**src/rtl/xmint_prefetch_buffer.sv**
```systemverilog
// xmint_prefetch_buffer
//
// Instruction prefetch unit sitting between the xmint core front-end and the
// instruction memory port. Issues sequential word fetches on the req/gnt/rvalid
// interface (up to NUM_OUTSTANDING in flight), buffers in-order responses in a
// DEPTH-entry FIFO and presents them to the decoder over valid/ready. A branch
// flushes the FIFO and marks every in-flight response as stale.
//
// Optional build macro: XMINT_PREFETCH_PERF_EN adds saturating 32-bit counters
// perf_fetch_o (granted requests) and perf_discard_o (dropped responses).
//
// Ports:
//   clk_i, rst_ni          clock, asynchronous active-low reset
//   req_i                  fetch enable (no new requests while low)
//   branch_i/branch_addr_i single-cycle redirect strobe and target
//   valid_o/ready_i        decoder handshake
//   rdata_o/addr_o/err_o   head FIFO entry (word, its address, bus error)
//   busy_o                 request asserted or responses outstanding
//   instr_req_o/instr_gnt_i/instr_addr_o                memory request channel
//   instr_rvalid_i/instr_rdata_i/instr_err_i            memory response channel
module xmint_prefetch_buffer #(
  parameter int DEPTH           = 4,
  parameter int NUM_OUTSTANDING = 2
) (
  input  logic        clk_i,
  input  logic        rst_ni,
  input  logic        req_i,
  input  logic        branch_i,
  input  logic [31:0] branch_addr_i,
  output logic        valid_o,
  input  logic        ready_i,
  output logic [31:0] rdata_o,
  output logic [31:0] addr_o,
  output logic        err_o,
  output logic        busy_o,
  output logic        instr_req_o,
  input  logic        instr_gnt_i,
  output logic [31:0] instr_addr_o,
  input  logic        instr_rvalid_i,
  input  logic [31:0] instr_rdata_i,
  input  logic        instr_err_i
`ifdef XMINT_PREFETCH_PERF_EN
  ,
  output logic [31:0] perf_fetch_o,
  output logic [31:0] perf_discard_o
`endif
);

  localparam int CNT_W = $clog2(DEPTH + 1);
  localparam int OUT_W = $clog2(NUM_OUTSTANDING + 1);
  localparam int PTR_W = $clog2(DEPTH);
  localparam int AQ_W  = (NUM_OUTSTANDING > 1) ? $clog2(NUM_OUTSTANDING) : 1;
  localparam int SUM_W = ((CNT_W > OUT_W) ? CNT_W : OUT_W) + 1;

  localparam logic [1:0] ST_IDLE = 2'd0;
  localparam logic [1:0] ST_REQ  = 2'd1;
  localparam logic [1:0] ST_HALT = 2'd2;

  // control state
  logic [1:0]       state, state_n;
  logic             addr_valid, addr_valid_n;
  logic             halt, halt_n;
  logic             pend, pend_n;
  logic [31:0]      pend_addr, pend_addr_n;
  logic [31:0]      fetch_addr, fetch_addr_n;
  logic [OUT_W-1:0] outstanding, out_n;
  logic [OUT_W-1:0] discard_cnt, disc_n;
  logic [CNT_W-1:0] fifo_cnt, fifo_cnt_n;
  logic [PTR_W-1:0] wptr, rptr;
  logic [AQ_W-1:0]  aq_wptr, aq_rptr;

  // data storage (not reset)
  logic [31:0]      mem_data [DEPTH];
  logic [31:0]      mem_addr [DEPTH];
  logic             mem_err  [DEPTH];
  logic [31:0]      aq_mem   [NUM_OUTSTANDING];

  logic             grant, drop, push, pop, issue_n;
  logic [OUT_W-1:0] live_n;
  logic [SUM_W-1:0] fill_n;
  logic [31:0]      target;
  logic             unused_addr_lsb;

  assign unused_addr_lsb = ^branch_addr_i[1:0];
  assign target          = {branch_addr_i[31:2], 2'b00};

  function automatic logic [AQ_W-1:0] aq_inc(input logic [AQ_W-1:0] p);
    if (p == AQ_W'(NUM_OUTSTANDING - 1)) return '0;
    return p + 1'b1;
  endfunction

  assign instr_req_o  = (state == ST_REQ);
  assign instr_addr_o = fetch_addr;
  assign busy_o       = instr_req_o | (outstanding != '0);
  assign valid_o      = (fifo_cnt != '0);
  // Head fields are forced to zero while empty so the outputs are defined
  // out of reset even though the storage itself is not reset.
  assign rdata_o      = valid_o ? mem_data[rptr] : '0;
  assign addr_o       = valid_o ? mem_addr[rptr] : '0;
  assign err_o        = valid_o ? mem_err[rptr]  : 1'b0;

  always_comb begin
    grant = instr_req_o & instr_gnt_i;
    // A response is stale if a branch arrives with it or earlier redirects
    // still have responses owed.
    drop  = instr_rvalid_i & (branch_i | (discard_cnt != '0));
    push  = instr_rvalid_i & ~drop;
    pop   = valid_o & ready_i & ~branch_i;
    out_n = outstanding + OUT_W'(grant) - OUT_W'(instr_rvalid_i);

    if (branch_i) begin
      fifo_cnt_n = '0;
      disc_n     = out_n;
    end else begin
      fifo_cnt_n = fifo_cnt + CNT_W'(push) - CNT_W'(pop);
      // A held request that was redirected away becomes a discard once granted.
      disc_n     = discard_cnt - OUT_W'(drop) + OUT_W'(grant & pend);
    end

    pend_n       = pend;
    pend_addr_n  = pend_addr;
    fetch_addr_n = fetch_addr;
    if (grant) begin
      pend_n       = 1'b0;
      fetch_addr_n = pend ? pend_addr : fetch_addr + 32'd4;
    end
    if (branch_i) begin
      if (instr_req_o && !instr_gnt_i) begin
        // Request cannot be retracted: keep its address, park the target.
        pend_n      = 1'b1;
        pend_addr_n = target;
      end else begin
        fetch_addr_n = target;
      end
    end

    addr_valid_n = addr_valid | branch_i;
    halt_n       = branch_i ? 1'b0 : (halt | (push & instr_err_i));

    // Live requests reserve FIFO space so every accepted response fits.
    live_n  = out_n - disc_n;
    fill_n  = SUM_W'(fifo_cnt_n) + SUM_W'(live_n);
    issue_n = addr_valid_n & req_i & ~halt_n &
              (fill_n < SUM_W'(DEPTH)) & (out_n < OUT_W'(NUM_OUTSTANDING));

    state_n = state;
    case (state)
      ST_IDLE: begin
        if (halt_n)       state_n = ST_HALT;
        else if (issue_n) state_n = ST_REQ;
      end
      ST_REQ: begin
        if (grant) state_n = halt_n ? ST_HALT : (issue_n ? ST_REQ : ST_IDLE);
      end
      ST_HALT: begin
        if (branch_i) state_n = ST_IDLE;
      end
      default: state_n = ST_IDLE;
    endcase
  end

  always_ff @(posedge clk_i or negedge rst_ni) begin
    if (!rst_ni) begin
      state       <= ST_IDLE;
      addr_valid  <= 1'b0;
      halt        <= 1'b0;
      pend        <= 1'b0;
      pend_addr   <= '0;
      fetch_addr  <= '0;
      outstanding <= '0;
      discard_cnt <= '0;
      fifo_cnt    <= '0;
      wptr        <= '0;
      rptr        <= '0;
      aq_wptr     <= '0;
      aq_rptr     <= '0;
    end else begin
      state       <= state_n;
      addr_valid  <= addr_valid_n;
      halt        <= halt_n;
      pend        <= pend_n;
      pend_addr   <= pend_addr_n;
      fetch_addr  <= fetch_addr_n;
      outstanding <= out_n;
      discard_cnt <= disc_n;
      fifo_cnt    <= fifo_cnt_n;
      if (branch_i) begin
        wptr <= '0;
        rptr <= '0;
      end else begin
        if (push) wptr <= wptr + 1'b1;
        if (pop)  rptr <= rptr + 1'b1;
      end
      // The address queue tracks every granted request, stale or not, so it
      // is never flushed.
      if (grant)          aq_wptr <= aq_inc(aq_wptr);
      if (instr_rvalid_i) aq_rptr <= aq_inc(aq_rptr);
    end
  end

  always_ff @(posedge clk_i) begin
    if (push) begin
      mem_data[wptr] <= instr_rdata_i;
      mem_addr[wptr] <= aq_mem[aq_rptr];
      mem_err[wptr]  <= instr_err_i;
    end
    if (grant) aq_mem[aq_wptr] <= fetch_addr;
  end

`ifdef XMINT_PREFETCH_PERF_EN
  function automatic logic [31:0] sat_inc(input logic [31:0] v);
    return (v == 32'hFFFF_FFFF) ? v : v + 32'd1;
  endfunction

  always_ff @(posedge clk_i or negedge rst_ni) begin
    if (!rst_ni) begin
      perf_fetch_o   <= '0;
      perf_discard_o <= '0;
    end else begin
      if (grant) perf_fetch_o   <= sat_inc(perf_fetch_o);
      if (drop)  perf_discard_o <= sat_inc(perf_discard_o);
    end
  end
`endif

  a_no_push_full: assert property (@(posedge clk_i) disable iff (!rst_ni)
    push |-> (fifo_cnt < CNT_W'(DEPTH)));

  a_no_orphan_rvalid: assert property (@(posedge clk_i) disable iff (!rst_ni)
    instr_rvalid_i |-> (outstanding != '0));

endmodule
```
**config.mk**
```make
export PLATFORM = ihp-sg13g2
export DESIGN_NAME = xmint_prefetch_buffer
export DESIGN_NICKNAME = d
export VERILOG_FILES = /design/src/rtl/xmint_prefetch_buffer.sv
export SDC_FILE = /design/constraint.sdc
export NUM_CORES = 1
export LEC_CHECK = 0
export ABC_AREA = 1
export BUFFER_PORTS_ARGS = -buffer_cell sg13g2_buf_4
export CAP_MARGIN = 10
export CELL_PAD_IN_SITES_DETAIL_PLACEMENT = 0
export CELL_PAD_IN_SITES_GLOBAL_PLACEMENT = 2
export CORE_MARGIN = 25
export CORE_UTILIZATION = 40
export DETAILED_ROUTE_END_ITERATION = 8
export GPL_ROUTABILITY_DRIVEN = 0
export MAX_ROUTING_LAYER = Metal4
export PLACE_DENSITY = 0.89
export SLEW_MARGIN = 5
export SYNTH_ARGS = -nofsm -noshare
export SYNTH_HDL_FRONTEND = slang
export SYNTH_SLANG_ARGS = --single-unit
```
**constraint.sdc**
```tcl
create_clock -name clk_i -period 2.2 [get_ports clk_i]
set_input_delay 0 -clock clk_i [delete_from_list [all_inputs] [get_ports clk_i]]
set_output_delay 0 -clock clk_i [all_outputs]
set_load 0.02 [all_outputs]
```
* Yosys cells after proc, flatten, opt, wreduce, memory -nomap -nowiden
Memories as Yosys holds them, arrays and structs flattened.
Cells that the tools add are included.
** Word-level totals
- Bits in writable memories :: 324
- Bits in registers :: 80
- Memories :: 4
- Bits of input ports :: 72
** Operators by class
- Equal/unequal tests :: 5
- Reduce and logical (&&, ||, !) cells :: 10
- Bitwise gates (word level) :: 18
- Multiplexer cells :: 36
- Order comparisons :: 2
- Add/sub/neg operators :: 13
** Memories
- mem_addr :: depth 4, width 32, read ports 1, clocked after Yosys merged registers in 0, wr ports 1, RTL line 74 : logic [31:0] mem_addr [DEPTH];
- mem_data :: depth 4, width 32, read ports 1, clocked after Yosys merged registers in 0, wr ports 1, RTL line 73 : logic [31:0] mem_data [DEPTH];
- aq_mem :: depth 2, width 32, read ports 1, clocked after Yosys merged registers in 0, wr ports 1, RTL line 76 : logic [31:0] aq_mem [NUM_OUTSTANDING];
- mem_err :: depth 4, width 1, read ports 1, clocked after Yosys merged registers in 0, wr ports 1, RTL line 75 : logic mem_err [DEPTH];
** Operator list (count)
- 32-bit 2-to-1 mux :: 6
- 32-bit by 3-bit adder with 32-bit output (second input constant) :: 1
- 2-bit 2-to-1 mux :: 10
- 1-bit 2-to-1 mux :: 18
- 1-bit AND :: 11
- 2-bit nonzero test :: 4
- 2-bit case mux with 3 select lines :: 1
- 2-bit by 1-bit adder with 2-bit output :: 2
- 2-bit by 1-bit adder with 2-bit output (second input constant) :: 2
- 3-bit by 2-bit adder with 4-bit output :: 1
- 4-bit by 3-bit < comparator with 1-bit output (second input constant) :: 1
- 1-bit bitwise OR :: 4
- 2-bit by 1-bit subtractor with 2-bit output :: 2
- 3-bit by 1-bit adder with 3-bit output :: 1
- 3-bit 2-to-1 mux :: 1
- 3-bit != test (second input constant) :: 1
- 1-bit inverter :: 3
- 3-bit AND reduction :: 1
- 3-bit nonzero test :: 1
- 3-bit by 1-bit subtractor with 3-bit output :: 1
- 1-bit adder (second input constant) :: 2
- 2-bit by 1-bit == test with 1-bit output (second input constant) :: 1
- 2-bit == test (second input constant) :: 1
- 2-bit logical NOT :: 1
- other kinds (7) :: 7

* Logic depth before layout (Yosys ltp)
Gate-level depths: netlist (run 1).
- Word-level depth :: 16
- Mapped depth :: 20
- Gate-level depth less buffers :: 19

* Worst setup path before layout (run 1)
Ideal clock, no wire load.
- Path type :: register to register
- Start point :: register fetch_addr[2], in the netlist instr_addr_o[2]
- End point :: register fetch_addr[31], in the netlist instr_addr_o[31]
- Arrival :: 1885 ps
- Buffers on the path :: 5
- Setup slack :: 191 ps
- Clock period less this slack :: 2009 ps
- Cell stages (with the launch flop) :: 20
- Data required time :: 2076 ps
- Path through :: dfrbpq_1 -> buf_8 -> nand2_2 -> nor3_2 -> nand4_1 -> buf_4 -> nor3_2 -> nand4_1 -> buf_4 -> nor3_2 -> nand4_1 -> buf_4 -> nor3_2 -> nand3_1 -> buf_4 -> nor3_2 -> nand2_2 -> nand2_1 -> nand3_1 -> a21oi_1
** On the way
- Longest elaborated chain between the ends :: 5
** Ends and longest elaborated chain
- from (decl) :: RTL line 65 : logic [31:0] fetch_addr, fetch_addr_n;
- from (signal assigned) :: RTL line 183 : fetch_addr <= fetch_addr_n;
- 32-bit by 3-bit adder with 32-bit output (*) :: RTL line 125 : fetch_addr_n = pend ? pend_addr : fetch_addr + 32'd4;
- 32-bit 2-to-1 mux (*) :: RTL line 125
- 32-bit 2-to-1 mux (*) :: RTL line 123 : if (grant) begin
- 32-bit 2-to-1 mux :: RTL line 128 : if (instr_req_o && !instr_gnt_i) begin
- 32-bit 2-to-1 mux (*) :: RTL line 127 : if (branch_i) begin
- named net fetch_addr_n[31] :: RTL line 65
Mark *: on every way through the listed nets, which the timed path passes. The rest lies on a longest branch.
A chain may end at the register's enable or synchronous reset.

* Final worst setup path (run 1)
- Start point :: register fetch_addr[3], in the netlist instr_addr_o[3]
- End point :: register fetch_addr[28], in the netlist instr_addr_o[28]
Same word-level chain as after synthesis.

==> summary.txt, run 1 <==
Run status
  • Status: complete, no violations

Clock tree
  • H-tree levels: 3
  • Clock Latency Late Sink: 0.28 ns
  • CTS tree: done
  • Bufs on Longest Clock Path: 3
  • Total CTS buffers: 60
  • CTS sink count: 404
  • CTS Root Cell: buf_16
  • CTS clock-pin slew for the worst setup and hold paths: 0.03 ns

Worst setup path
  • Critical Path End: instr_addr_o[28]
  • Setup CP Type: flop to flop
  • Crit Path Max Fanout: 5
  • CP required: 2.36 ns
  • Crit path launch type: flop
  • Critical path endpoint category: flop
  • Reg-to-Reg End: instr_addr_o[28]
  • Reg2reg path depth: 16
  • Critical Path Source: instr_addr_o[3]
  • Reg2reg start: instr_addr_o[3]
  • Arrival time worst endpoint: 2.20 ns
  • Worst reg2reg setup slack: 0.16 ns

Layout
  • Fillers: 4796
  • Diodes inserted: 0
  • Non-filler instance count after layout: 2817
  • Nets: 2885
  • Register area: 19800 µm²
  • Area of the multi-input gates: 12200 µm²
  • Layout Utilization: 52.1%
  • Share of cells above drive strength 1: 10.4%
  • Layout area overhead: 29.0%

Hold path
  • HP Class: input port to flop
  • Worst hold stages: 6

STA
  • RSZ-0062 raised after global routing: true
  • Hold violation total from the final report: 0
  • Worst Tran Pin Value: 0.380 ns
  • Final Slew Violations: 0
  • Setup Skew: 0.00533 ns
  • Final Critical Period: 2.04 ns
  • Fin Hold WS: 0.0995 ns
  • Max-fanout violation count: 0
  • Final Cycle Share: 93.0%
  • Worst rel slew slack: 84.8%
  • Fmax: 489 MHz
  • Setup TNS: 0 ns
  • Setup violators final: 0

Placement
  • Port Buffer Count: 169
  • Dpl cells: 2663
  • Post-DP HPWL: 52.8 mm

Global routing
  • Vias in the first global route: 16297
  • Largest net degree at the start of global routing: 9
  • All-Layer GR Usage: 10.2%
  • Antenna violations before repair: 0
  • Congestion Overflow GR: 0
  • First-pass GRT wire length: 105 mm

Yosys
  • Cell count after synthesis: 2066
  • Mean post-synth cell area: 16.6 µm²
  • Mapped cell area: 34400 µm²
  • Synth Warn #: 1
  • Synth cell types: 27
  • #FFs+latches synth: 404
  • Sequential area share after synthesis: 57.6%

Power
  • Pleak: 2830 nW
  • Pwr per Cell Area: 617 nW/µm²
  • VDD IR max: 19400 µV
  • Total power: 27.4 mW

Routing
  • Routed WL: 67.0 mm
  • Antenna-violating nets left: 0
  • Metal3 wire len: 31.5 mm
  • Initial drt markers: 683
  • DRC Markers: 0
  • Vias/cell: 5.43
  • WL/cell: 23.8 µm
  • Metal4 wire length: 658 µm
  • DR vias: 15290
  • Pre-Repair DR Iteration Count: 4
  • Length of routed wiring on Metal2: 34.8 mm

Job
  • MaxCap Viol Count: 0

Floorplanning
  • Initial core utilization: 40.4%
  • Tap Cells: 0
  • Die width: 343 µm
  • Die height: 343 µm
  • FP Rows: 77
  • Ports: 172
  • Core region area: 85100 µm²
  • Die footprint: 118000 µm²
[cells by family (layout without fill, tap and decap cells)]
group           count (synthesis)  in the layout  synth area share [%]
simple gates                  535            535                  12.4
flops                         404            404                  57.6
xor+xnor                       12             12                 0.507
mux                           100            100                  5.28
buf+inv                       384            812                  7.05
other cells                     1            324                0.0211
compound gates                630            630                  17.2
[power by group]
group | switching, mW | internal, mW
sequential | 0.793 | 13.0
combinational | 4.01 | 3.09
clock | 2.17 | 4.29
[synth_stat cells (all sizes together)]
cell type    n  area, µm²
nand3       65        590
xor2         5       72.6
dfrbpq     404      19800
nand4        5       54.4
a21o         2       25.4
nand2      239       1740
a22oi       25        271
tiehi        1       7.26
nor3        21        227
nand2b      75        680
buf        155       1170
nor2       129        947
a21oi      272       2480
inv        229       1250
nand3b       1       12.7
a221oi      24        348
o21ai      307       2790
mux2       100       1810
xnor2        7        102
[layout by cell type (no fill, tap or decap), drive strengths merged]
master / n
nor3: 21
xnor2: 7
dlygate4sd3: 68
nand2b: 75
a221oi: 24
nand3b: 1
nand2: 239
nor2: 129
nand3: 65
buf: 514
nand4: 5
o21ai: 307
dfrbpq: 404
a22oi: 25
inv: 230
a21oi: 272
mux2: 100
tiehi: 324
xor2: 5
a21o: 2
[worst max-delay path, cell delays in order, from the launching register on]
cell and delay [ns]:
dfrbpq_2 0.20, nand2_2 0.09, nor3_2 0.10, nand4_1 0.10, buf_2 0.11, nor3_2 0.09
nand4_1 0.17, nor3_2 0.15, nand4_1 0.18, nor3_2 0.14, nand3_1 0.09, buf_2 0.12
nor2_2 0.08, nand3_1 0.10, nand2_1 0.05, nand3_1 0.09, a21oi_2 0.08
[state kept, by name, summed over array words and instances, names as in the netlist]
register	count
rptr	2
wptr	2
state	2
aq_mem	64
aq_rptr	1
instr_addr_o	32
discard_cnt	2
pend	1
mem_data	128
mem_addr	128
addr_valid	1
outstanding	2
mem_err	4
fifo_cnt	3
aq_wptr	1
halt	1
pend_addr	30
[metal layers]
layer | GRT usage [%] | vias up | part of all wire [%]
Metal2 | 17.2 | 6772 | 52
Metal4 | 0 | 0 | 0.98
Metal1 | - | 8374 | -
Metal5 | - | - | 0
Metal3 | 12.7 | 144 | 47
[metrics by stage]
| step | instance area, µm² | worst slack, ns |
|---|---|---|
| global placement | 40100 | 0.0520 |
| floorplan | 36700 | 0.191 |
| detailed placement | 40100 | 0.0124 |
| global route | 44300 | -0.0570 |
| CTS | 44200 | 0.00722 |
| finish | 44300 | 0.155 |
[worst min path at each step]
stage	startpoint	endpoint	slack [ns]
4_1_cts	req_i	state[1]	0.06
3_3_place_gp	instr_rvalid_i	aq_rptr	0.16
2_1_floorplan	rst_ni	addr_valid	0.1
3_5_place_dp	instr_rvalid_i	aq_rptr	0.17
5_1_grt	req_i	state[1]	0.10
6_report	req_i	state[1]	0.1
[repair_timing]
action	4_1_cts	5_1_grt
endpoints found under the setup margin	1	14
hold buffers	68	0
resized for setup	0	11
setup buffers	1	19
pin swaps	0	5
hold endpoints to repair	199	0
[area by class of cell]
class                   instances  area share (%)
flip-flops and latches        404            44.6
multi-input cells            1277            27.4
repair buffers                517            13.1
clock buffers                  65            6.65
tie cells                     324            5.30
inverters                     229            2.82
clock inverters                 1          0.0245
(Power assumes the default switching activity.)
==> inputs of run 2 (changes only) <==
--- a/config.mk
+++ b/config.mk
@@ -10,6 +10,7 @@
 export CAP_MARGIN = 10
 export CELL_PAD_IN_SITES_DETAIL_PLACEMENT = 0
 export CELL_PAD_IN_SITES_GLOBAL_PLACEMENT = 2
+export CORE_ASPECT_RATIO = 1.5
 export CORE_MARGIN = 25
 export CORE_UTILIZATION = 40
 export DETAILED_ROUTE_END_ITERATION = 8
==> constraint.sdc (replaced) <==
create_clock -name clk_i -period 2.1 [get_ports clk_i]
set_input_delay 0 -clock clk_i [delete_from_list [all_inputs] [get_ports clk_i]]
set_output_delay 0 -clock clk_i [all_outputs]
set_load 0.02 [all_outputs]
==> summary.txt, run 2 (synthesis results as in run 1) <==
Run status
  • Status: complete, no violations (unchanged)

Worst setup path
  • Reg2reg path depth: 17 (was 16)
  • CP max stage delay: 0.19 ns (was 0.20 ns)
  • Reg2reg start: instr_addr_o[2] (was instr_addr_o[3])
  • Crit path launch type: flop (unchanged)
  • Worst reg2reg setup slack: 0.01 ns (was 0.16 ns)
  • CP most frequent cell: nor3_2 (unchanged)
  • CP max-delay cell: nand4_1 (was dfrbpq_2)
  • Critical path endpoint category: flop (unchanged)
  • Setup CP Type: flop to flop (unchanged)
  • Worst path buffer plus inverter count: 3 (was 2)
  • Reg-to-Reg End: instr_addr_o[27] (was instr_addr_o[28])
  • Arrival time worst endpoint: 2.24 ns (was 2.20 ns)
  • Crit Path Max Fanout: 4 (was 5)
  • Crit-path leading delay family: simple AND/OR/NAND/NOR gates (unchanged)
  • Crit path cell chain: nand2_2, nor3_2, nand4_1, buf_2, nor3_2, nand4_1, nor3_2, nand4_1, nor3_2, nand3_1, buf_2, nor2_2, buf_1, nand2_2, nand2_2, nand3_1, a22oi_1 (was nand2_2, nor3_2, nand4_1, buf_2, nor3_2, nand4_1, nor3_2, nand4_1, nor3_2, nand3_1, buf_2, nor2_2, nand3_1, nand2_1, nand3_1, a21oi_2)
  • CP required: 2.25 ns (was 2.36 ns)

Routing
  • Routed WL: 68.4 mm (was 67.0 mm)
  • Vias/cell: 5.49 (was 5.43)
  • WL/cell: 24.2 µm (was 23.8 µm)
  • Pre-Repair DR Iteration Count: 5 (was 4)
  • Antenna-violating nets left: 0 (unchanged)
  • DR vias: 15532 (was 15290)
  • DRC Markers: 0 (unchanged)
  • Initial drt markers: 689 (was 683)

Power
  • Total power: 28.7 mW (was 27.4 mW)
  • VDD IR max: 12000 µV (was 19400 µV)
  • Pleak: 2800 nW (was 2830 nW)
  • Pwr per Cell Area: 646 nW/µm² (was 617 nW/µm²)

Clock tree
  • CTS sink count: 404 (unchanged)
  • CTS clock-pin slew for the worst setup and hold paths: 0.03 ns (about the same)
  • Clock Latency Late Sink: 0.29 ns (was 0.28 ns)
  • H-tree levels: 3 (unchanged)
  • CTS tree: done (unchanged)
  • Bufs on Longest Clock Path: 3 (unchanged)
  • CTS Root Cell: buf_16 (unchanged)
  • Total CTS buffers: 60 (unchanged)

Hold path
  • Worst hold path endpoint: state[1] (unchanged)
  • Worst hold stages: 6 (unchanged)
  • HP Class: input port to flop (unchanged)
  • Worst Min Path Start: req_i (unchanged)

Layout
  • Diodes inserted: 0 (unchanged)
  • Share of cells above drive strength 1: 10.8% (was 10.4%)
  • Most frequent cells in the layout: dfrbpq_1, tiehi, o21ai_1 (unchanged)
  • Fillers: 4766 (was 4796)
  • Non-filler instance count after layout: 2827 (was 2817)
  • Nets: 2895 (was 2885)
  • Layout area overhead: 29.3% (was 29.0%)
  • Biggest registers after layout: mem_addr (128), mem_data (128), aq_mem (64) (unchanged)
  • Commonest non-fill, non-tap cell in the layout: dfrbpq_1 (unchanged)

Floorplanning
  • Die height: 409 µm (was 343 µm)
  • Initial core utilization: 40.5% (was 40.4%)
  • Die width: 289 µm (was 343 µm)
  • Core region area: 84800 µm² (was 85100 µm²)
  • FP Rows: 94 (was 77)
  • Tap Cells: 0 (unchanged)
  • Die footprint: 118000 µm² (about the same)
  • Ports: 172 (unchanged)

Job
  • MaxCap Viol Count: 0 (unchanged)

STA
  • Worst Tran Pin Value: 0.518 ns (was 0.380 ns)
  • Fmax: 479 MHz (was 489 MHz)
  • Setup Skew: 0.00889 ns (was 0.00533 ns)
  • RSZ-0062 raised after global routing: true (unchanged)
  • Hold violation total from the final report: 0 (unchanged)
  • Final Critical Period: 2.09 ns (was 2.04 ns)
  • Fin Hold WS: 0.0979 ns (was 0.0995 ns)
  • Worst rel slew slack: 79.3% (was 84.8%)
  • Final Slew Violations: 0 (unchanged)
  • Setup violators final: 0 (unchanged)
  • Setup TNS: 0 ns (unchanged)
  • Final setup margin: 0.0110 ns (was 0.155 ns)
  • Final Cycle Share: 99.5% (was 93.0%)
  • Max-fanout violation count: 0 (unchanged)

Global routing
  • All-Layer GR Usage: 10.4% (was 10.2%)
  • Vias in the first global route: 16369 (was 16297)
  • Largest net degree at the start of global routing: 9 (unchanged)
  • First-pass GRT wire length: 108 mm (was 105 mm)
  • Congestion Overflow GR: 0 (unchanged)
  • Antenna violations before repair: 0 (unchanged)

Placement
  • Post-DP HPWL: 52.9 mm (was 52.8 mm)
  • DP Worst Slack: -0.0269 ns (was 0.0124 ns)
  • Port Buffer Count: 169 (unchanged)
  • Dpl cells: 2663 (unchanged)
## run 2: changes by cell type in the layout (fill, tap and decap cells not counted), sizes merged
cell and change:
buf +10
## run 2: cell type report
class	count	area, µm²	area share (%)
timing repair buffer	527	5900	13.3
tie	324	2350	5.29
clock buffer	65	2950	6.64
sequential	404	19800	44.5
inverter	229	1250	2.82
multi-input combinational	1277	12200	27.4
clock inverter	1	10.9	0.0245
## run 2: worst min-delay path, cell delays in order
cell and delay (ns):
buf_4 0.06, nand4_1 0.05, nor3_1 0.04, nand2b_1 0.05, a21o_1 0.11, a21oi_1 0.03
## run 2: how the worst max path moves through the flow
stage                    startpoint                to  depth (start not counted)
floorplan           instr_addr_o[2]  instr_addr_o[31]                         19
global placement    instr_addr_o[3]  instr_addr_o[28]                         15
detailed placement  instr_addr_o[3]  instr_addr_o[29]                         15
CTS                 instr_addr_o[2]  instr_addr_o[31]                         16
global route        instr_addr_o[2]  instr_addr_o[27]                         17
finish              instr_addr_o[2]  instr_addr_o[27]                         17
## run 2: what timing repair did
item,CTS,global route
hold buffers,68,0
setup buffers,31,4
pin swaps,6,9
endpoints found under the setup margin,5,12
endpoints found under the hold margin,202,0
gates resized for setup,3,8
## run 2: power by group
group / internal [mW] / total (mW) / switching [mW]
registers: 13.6 / 14.4 / 0.820
clock network: 4.50 / 6.77 / 2.27
logic: 3.25 / 7.46 / 4.22
total: 21.4 / 28.7 / 7.31
## run 2: per-stage QoR
stage	util [%]	instance area, µm²
after global placement	47.3	40100
after CTS	52.4	44400
final	52.4	44400
after global routing	52.4	44400
after detailed placement	47.3	40100
after floorplan	-	36700
## run 2: metal layers
layer   vias up  routed length (µm)  track usage (%)
Metal3      192               29500             11.7
Metal5        -                   0                -
Metal1     8392                   -                -
Metal2     6948               37700             19.2
Metal4        0                1210           0.0288
==> inputs of run 3 (changes only) <==
--- a/config.mk
+++ b/config.mk
@@ -5,18 +5,19 @@
 export SDC_FILE = /design/constraint.sdc
 export NUM_CORES = 1
 export LEC_CHECK = 0
-export ABC_AREA = 1
 export BUFFER_PORTS_ARGS = -buffer_cell sg13g2_buf_4
 export CAP_MARGIN = 10
 export CELL_PAD_IN_SITES_DETAIL_PLACEMENT = 0
 export CELL_PAD_IN_SITES_GLOBAL_PLACEMENT = 2
 export CORE_ASPECT_RATIO = 1.5
 export CORE_MARGIN = 25
-export CORE_UTILIZATION = 40
+export CORE_UTILIZATION = 43
+export CTS_BUF_LIST = sg13g2_buf_16
 export DETAILED_ROUTE_END_ITERATION = 8
 export GPL_ROUTABILITY_DRIVEN = 0
 export MAX_ROUTING_LAYER = Metal4
-export PLACE_DENSITY = 0.89
+export PLACE_DENSITY = 0.88
+export REMOVE_ABC_BUFFERS = 1
 export SLEW_MARGIN = 5
 export SYNTH_ARGS = -nofsm -noshare
 export SYNTH_HDL_FRONTEND = slang
==> summary.txt, run 3 <==
Routing
  • Metal4 wire length: 1.04 mm (was 1.21 mm)
  • DR vias: 13228 (was 15532)
  • WL/cell: 29.4 µm (was 24.2 µm)
  • Metal3 wire len: 30.3 mm (was 29.5 mm)
  • Pre-Repair DR Iteration Count: 4 (was 5)
  • Vias/cell: 5.79 (was 5.49)
  • Initial drt markers: 619 (was 689)
  • Antenna-violating nets left: 0 (unchanged)
  • Routed WL: 67.2 mm (was 68.4 mm)
  • Length of routed wiring on Metal2: 35.9 mm (was 37.7 mm)
  • DRC Markers: 0 (unchanged)

Global routing
  • Top Usage Layer GRT: Metal2 (unchanged)
  • Antenna violations before repair: 0 (unchanged)
  • All-Layer GR Usage: 10.7% (was 10.4%)
  • Congestion Overflow GR: 0 (unchanged)
  • Metal4 usage: 0% (was 0.0288%)
  • Metal3 Use GR: 12.5% (was 11.7%)
  • Vias in the first global route: 14216 (was 16369)
  • Metal2 usage: 19.0% (was 19.2%)
  • First-pass GRT wire length: 104 mm (was 108 mm)
  • Largest net degree at the start of global routing: 9 (unchanged)

Yosys
  • Top-count cell post-synth: dfrbpq_1 (unchanged)
  • Synth area leader: dfrbpq_1 (unchanged)
  • Mean post-synth cell area: 21.7 µm² (was 16.6 µm²)
  • Mapped cell area: 35400 µm² (was 34400 µm²)
  • Main synth FF type: dfrbpq_1 (unchanged)
  • Synth Warn #: 1 (unchanged)
  • Area contributors post-synth: dfrbpq_1, mux2_1, mux4_1 (was dfrbpq_1, o21ai_1, a21oi_1)
  • Cell count after synthesis: 1630 (was 2066)
  • Synth cell types: 38 (was 27)
  • Most common library cells after synthesis: dfrbpq_1, mux2_1, o21ai_1 (was dfrbpq_1, o21ai_1, a21oi_1)
  • Post-synth top area share: 55.9% (was 57.6%)
  • Sequential area share after synthesis: 55.9% (was 57.6%)
  • #FFs+latches synth: 404 (unchanged)

STA
  • RSZ-0062 raised after global routing: false (was true)
  • Max-fanout violation count: 0 (unchanged)
  • Final Slew Violations: 0 (unchanged)
  • Fmax: 579 MHz (was 479 MHz)
  • Setup Skew: 0.00598 ns (was 0.00889 ns)
  • Worst rel slew slack: 68.9% (was 79.3%)
  • Final Critical Period: 1.73 ns (was 2.09 ns)
  • Final Cycle Share: 82.3% (was 99.5%)
  • Worst Tran Pin Value: 0.781 ns (was 0.518 ns)
  • Hold violation total from the final report: 0 (unchanged)
  • Final setup margin: 0.372 ns (was 0.0110 ns)
  • Setup violators final: 0 (unchanged)

Power
  • VDD IR max: 8060 µV (was 12000 µV)
  • Seq pwr share: 54.6% (was 50.4%)
  • Pwr per Cell Area: 616 nW/µm² (was 646 nW/µm²)
  • Pleak: 2660 nW (was 2800 nW)
  • Comb pwr share: 20.2% (was 26.0%)
  • Switching share of power: 21.3% (was 25.5%)
  • P_int: 21.2 mW (was 21.4 mW)
  • Psw: 5.74 mW (was 7.31 mW)
  • Total power: 27.0 mW (was 28.7 mW)
  • Power share of the clock group: 25.2% (was 23.6%)

Clock tree
  • CTS tree: done (unchanged)
  • CTS clock-pin slew for the worst setup and hold paths: 0.03 ns (about the same)
  • CTS Root Cell: buf_16 (unchanged)
  • Total CTS buffers: 60 (unchanged)
  • H-tree levels: 3 (unchanged)
  • CTS sink count: 404 (unchanged)
  • # resized after CTS: 0 (was 3)
  • Bufs on Longest Clock Path: 3 (unchanged)
  • Clock Latency Late Sink: 0.29 ns (about the same)

Worst setup path
  • Crit path launch type: flop (unchanged)
  • Crit path cell chain: buf_8, buf_1, mux4_1, nor2b_1, buf_4 (was nand2_2, nor3_2, nand4_1, buf_2, nor3_2, nand4_1, nor3_2, nand4_1, nor3_2, nand3_1, buf_2, nor2_2, buf_1, nand2_2, nand2_2, nand3_1, a22oi_1)
  • Critical Path Source: rptr[0] (was instr_addr_o[2])
  • Critical path endpoint category: output port (was flop)
  • CP required: 2.10 ns (was 2.25 ns)
  • Arrival time worst endpoint: 1.73 ns (was 2.24 ns)
  • CP max-delay cell: dfrbpq_1 (was nand4_1)
  • Worst reg2reg setup slack: 0.40 ns (was 0.01 ns)
  • CP max stage delay: 0.39 ns (was 0.19 ns)
  • Setup CP Type: flop to output port (was flop to flop)
  • Reg2reg path depth: 5 (was 17)
  • Reg-to-Reg End: rptr[0] (was instr_addr_o[27])
  • Crit Path Max Fanout: 8 (was 4)
  • Reg2reg start: fifo_cnt[0] (was instr_addr_o[2])

Placement
  • Port Buffer Count: 169 (unchanged)
  • Area after DPL: 39700 µm² (was 40100 µm²)
  • Post-DP HPWL: 52.0 mm (was 52.9 mm)
  • DP Worst Slack: 0.454 ns (was -0.0269 ns)
  • Dpl cells: 2149 (was 2663)

Hold path
  • Worst hold path endpoint: rptr[1] (was state[1])
  • Worst Min Path Start: ready_i (was req_i)
  • Worst hold stages: 5 (was 6)
  • HP Class: input port to flop (unchanged)

Layout
  • Fin area: 43800 µm² (was 44400 µm²)
  • Share of cells above drive strength 1: 12.1% (was 10.8%)
  • Biggest registers after layout: mem_addr (128), mem_data (128), aq_mem (64) (unchanged)
  • Register area: 19800 µm² (about the same)
  • Area of the multi-input gates: 13300 µm² (was 12200 µm²)
  • Fillers: 4307 (was 4766)
  • Non-filler instance count after layout: 2283 (was 2827)
  • Nets: 2351 (was 2895)
  • Commonest non-fill, non-tap cell in the layout: dfrbpq_1 (unchanged)
  • Layout Utilization: 53.8% (was 52.4%)
  • Most frequent cells in the layout: dfrbpq_1, tiehi, mux2_1 (was dfrbpq_1, tiehi, o21ai_1)
  • Diodes inserted: 0 (unchanged)
  • Layout area overhead: 23.5% (was 29.3%)

Job
  • MaxCap Viol Count: 0 (unchanged)

Floorplanning
  • Ports: 172 (unchanged)
  • Initial core utilization: 43.6% (was 40.5%)
  • Die width: 284 µm (was 289 µm)
  • FP Rows: 92 (was 94)
  • Tap Cells: 0 (unchanged)
  • Core region area: 81300 µm² (was 84800 µm²)
  • Die footprint: 114000 µm² (was 118000 µm²)
  • Die height: 402 µm (was 409 µm)

Run status
  • Status: complete, no violations (unchanged)
==> run 3: cell count changes in the layout (fill, tap and decap cells not counted), sizes merged, moves of 50 or more <==
cell / delta
nand2b: -59
buf: -95
inv: -192
nor2b: +103
a21oi: -177
mux2: +140
nand2: -109
mux4: +65
nor2: -50
o21ai: -156
==> run 3: worst max-delay path by stage <==
stage,to,slack [ns],cells after the start
after floorplan,mem_data[0][0],-2.27,4
after global placement,mem_addr[0][25],0.47,8
after detailed placement,instr_addr_o[26],0.45,6
after CTS,addr_o[20],0.29,5
after global routing,rdata_o[8],0.17,6
final,addr_o[20],0.37,5
==> run 3: area by class of cell <==
cell class                 instances  share of cell area [%]
tie                              324                    5.37
clock inverter                     1                  0.0249
multi-input combinational       1020                    30.4
clock buffer                      65                    6.74
timing repair buffer             432                    11.7
sequential                       404                    45.2
inverter                          37                   0.460
==> run 3: stage by stage <==
| stage | setup TNS [ns] | hold WS, ns |
|---|---|---|
| 4_1_cts | 0 | 0.0437 |
| 6_report | 0 | 0.0801 |
| 2_1_floorplan | -447.04 | 0.0527 |
| 5_1_grt | 0 | 0.0544 |
| 3_5_place_dp | 0 | 0.166 |
| 3_3_place_gp | 0 | 0.164 |
==> run 3: cell families (layout without fill, tap and decap cells) <==
kind of cell    Yosys count  count (layout)  share of synthesized area [%]
simple gates            410             410                           9.77
mux                     305             305                           19.3
buf+inv                 205             535                           6.55
flops                   404             404                           55.9
other cells               1             324                         0.0205
xor+xnor                 15              15                          0.614
compound gates          290             290                           7.90
==> run 3: per-layer routing <==
layer	vias to the layer above	share of wire, %
Metal5	-	0
Metal4	0	1.5
Metal3	150	45
Metal2	5998	53
Metal1	7080	-
==> run 3: what timing repair did <==
item,CTS,global route
setup buffers,0,0
hold endpoints to repair,199,0
hold buffers,68,0
setup endpoints to repair,0,0
==> run 3: critical path, delay by kind of cell (launching register included) <==
| family | cells | cell delay (ns) |
|---|---|---|
| buffers and inverters | 3 | 0.61 |
| and+or+nand+nor | 1 | 0.19 |
| DFF | 1 | 0.39 |
| muxes | 1 | 0.24 |
==> run 3: power groups by stage <==
stage | clock network, mW | logic [mW] | registers [mW]
finish | 6.79 | 5.45 | 14.7
global route | 7.14 | 6.02 | 14.9
CTS | 6.87 | 5.52 | 14.7
detailed placement | 0 | 5.40 | 14.8
global placement | 0 | 5.32 | 14.7
floorplan | 0 | 3.73 | 14.7
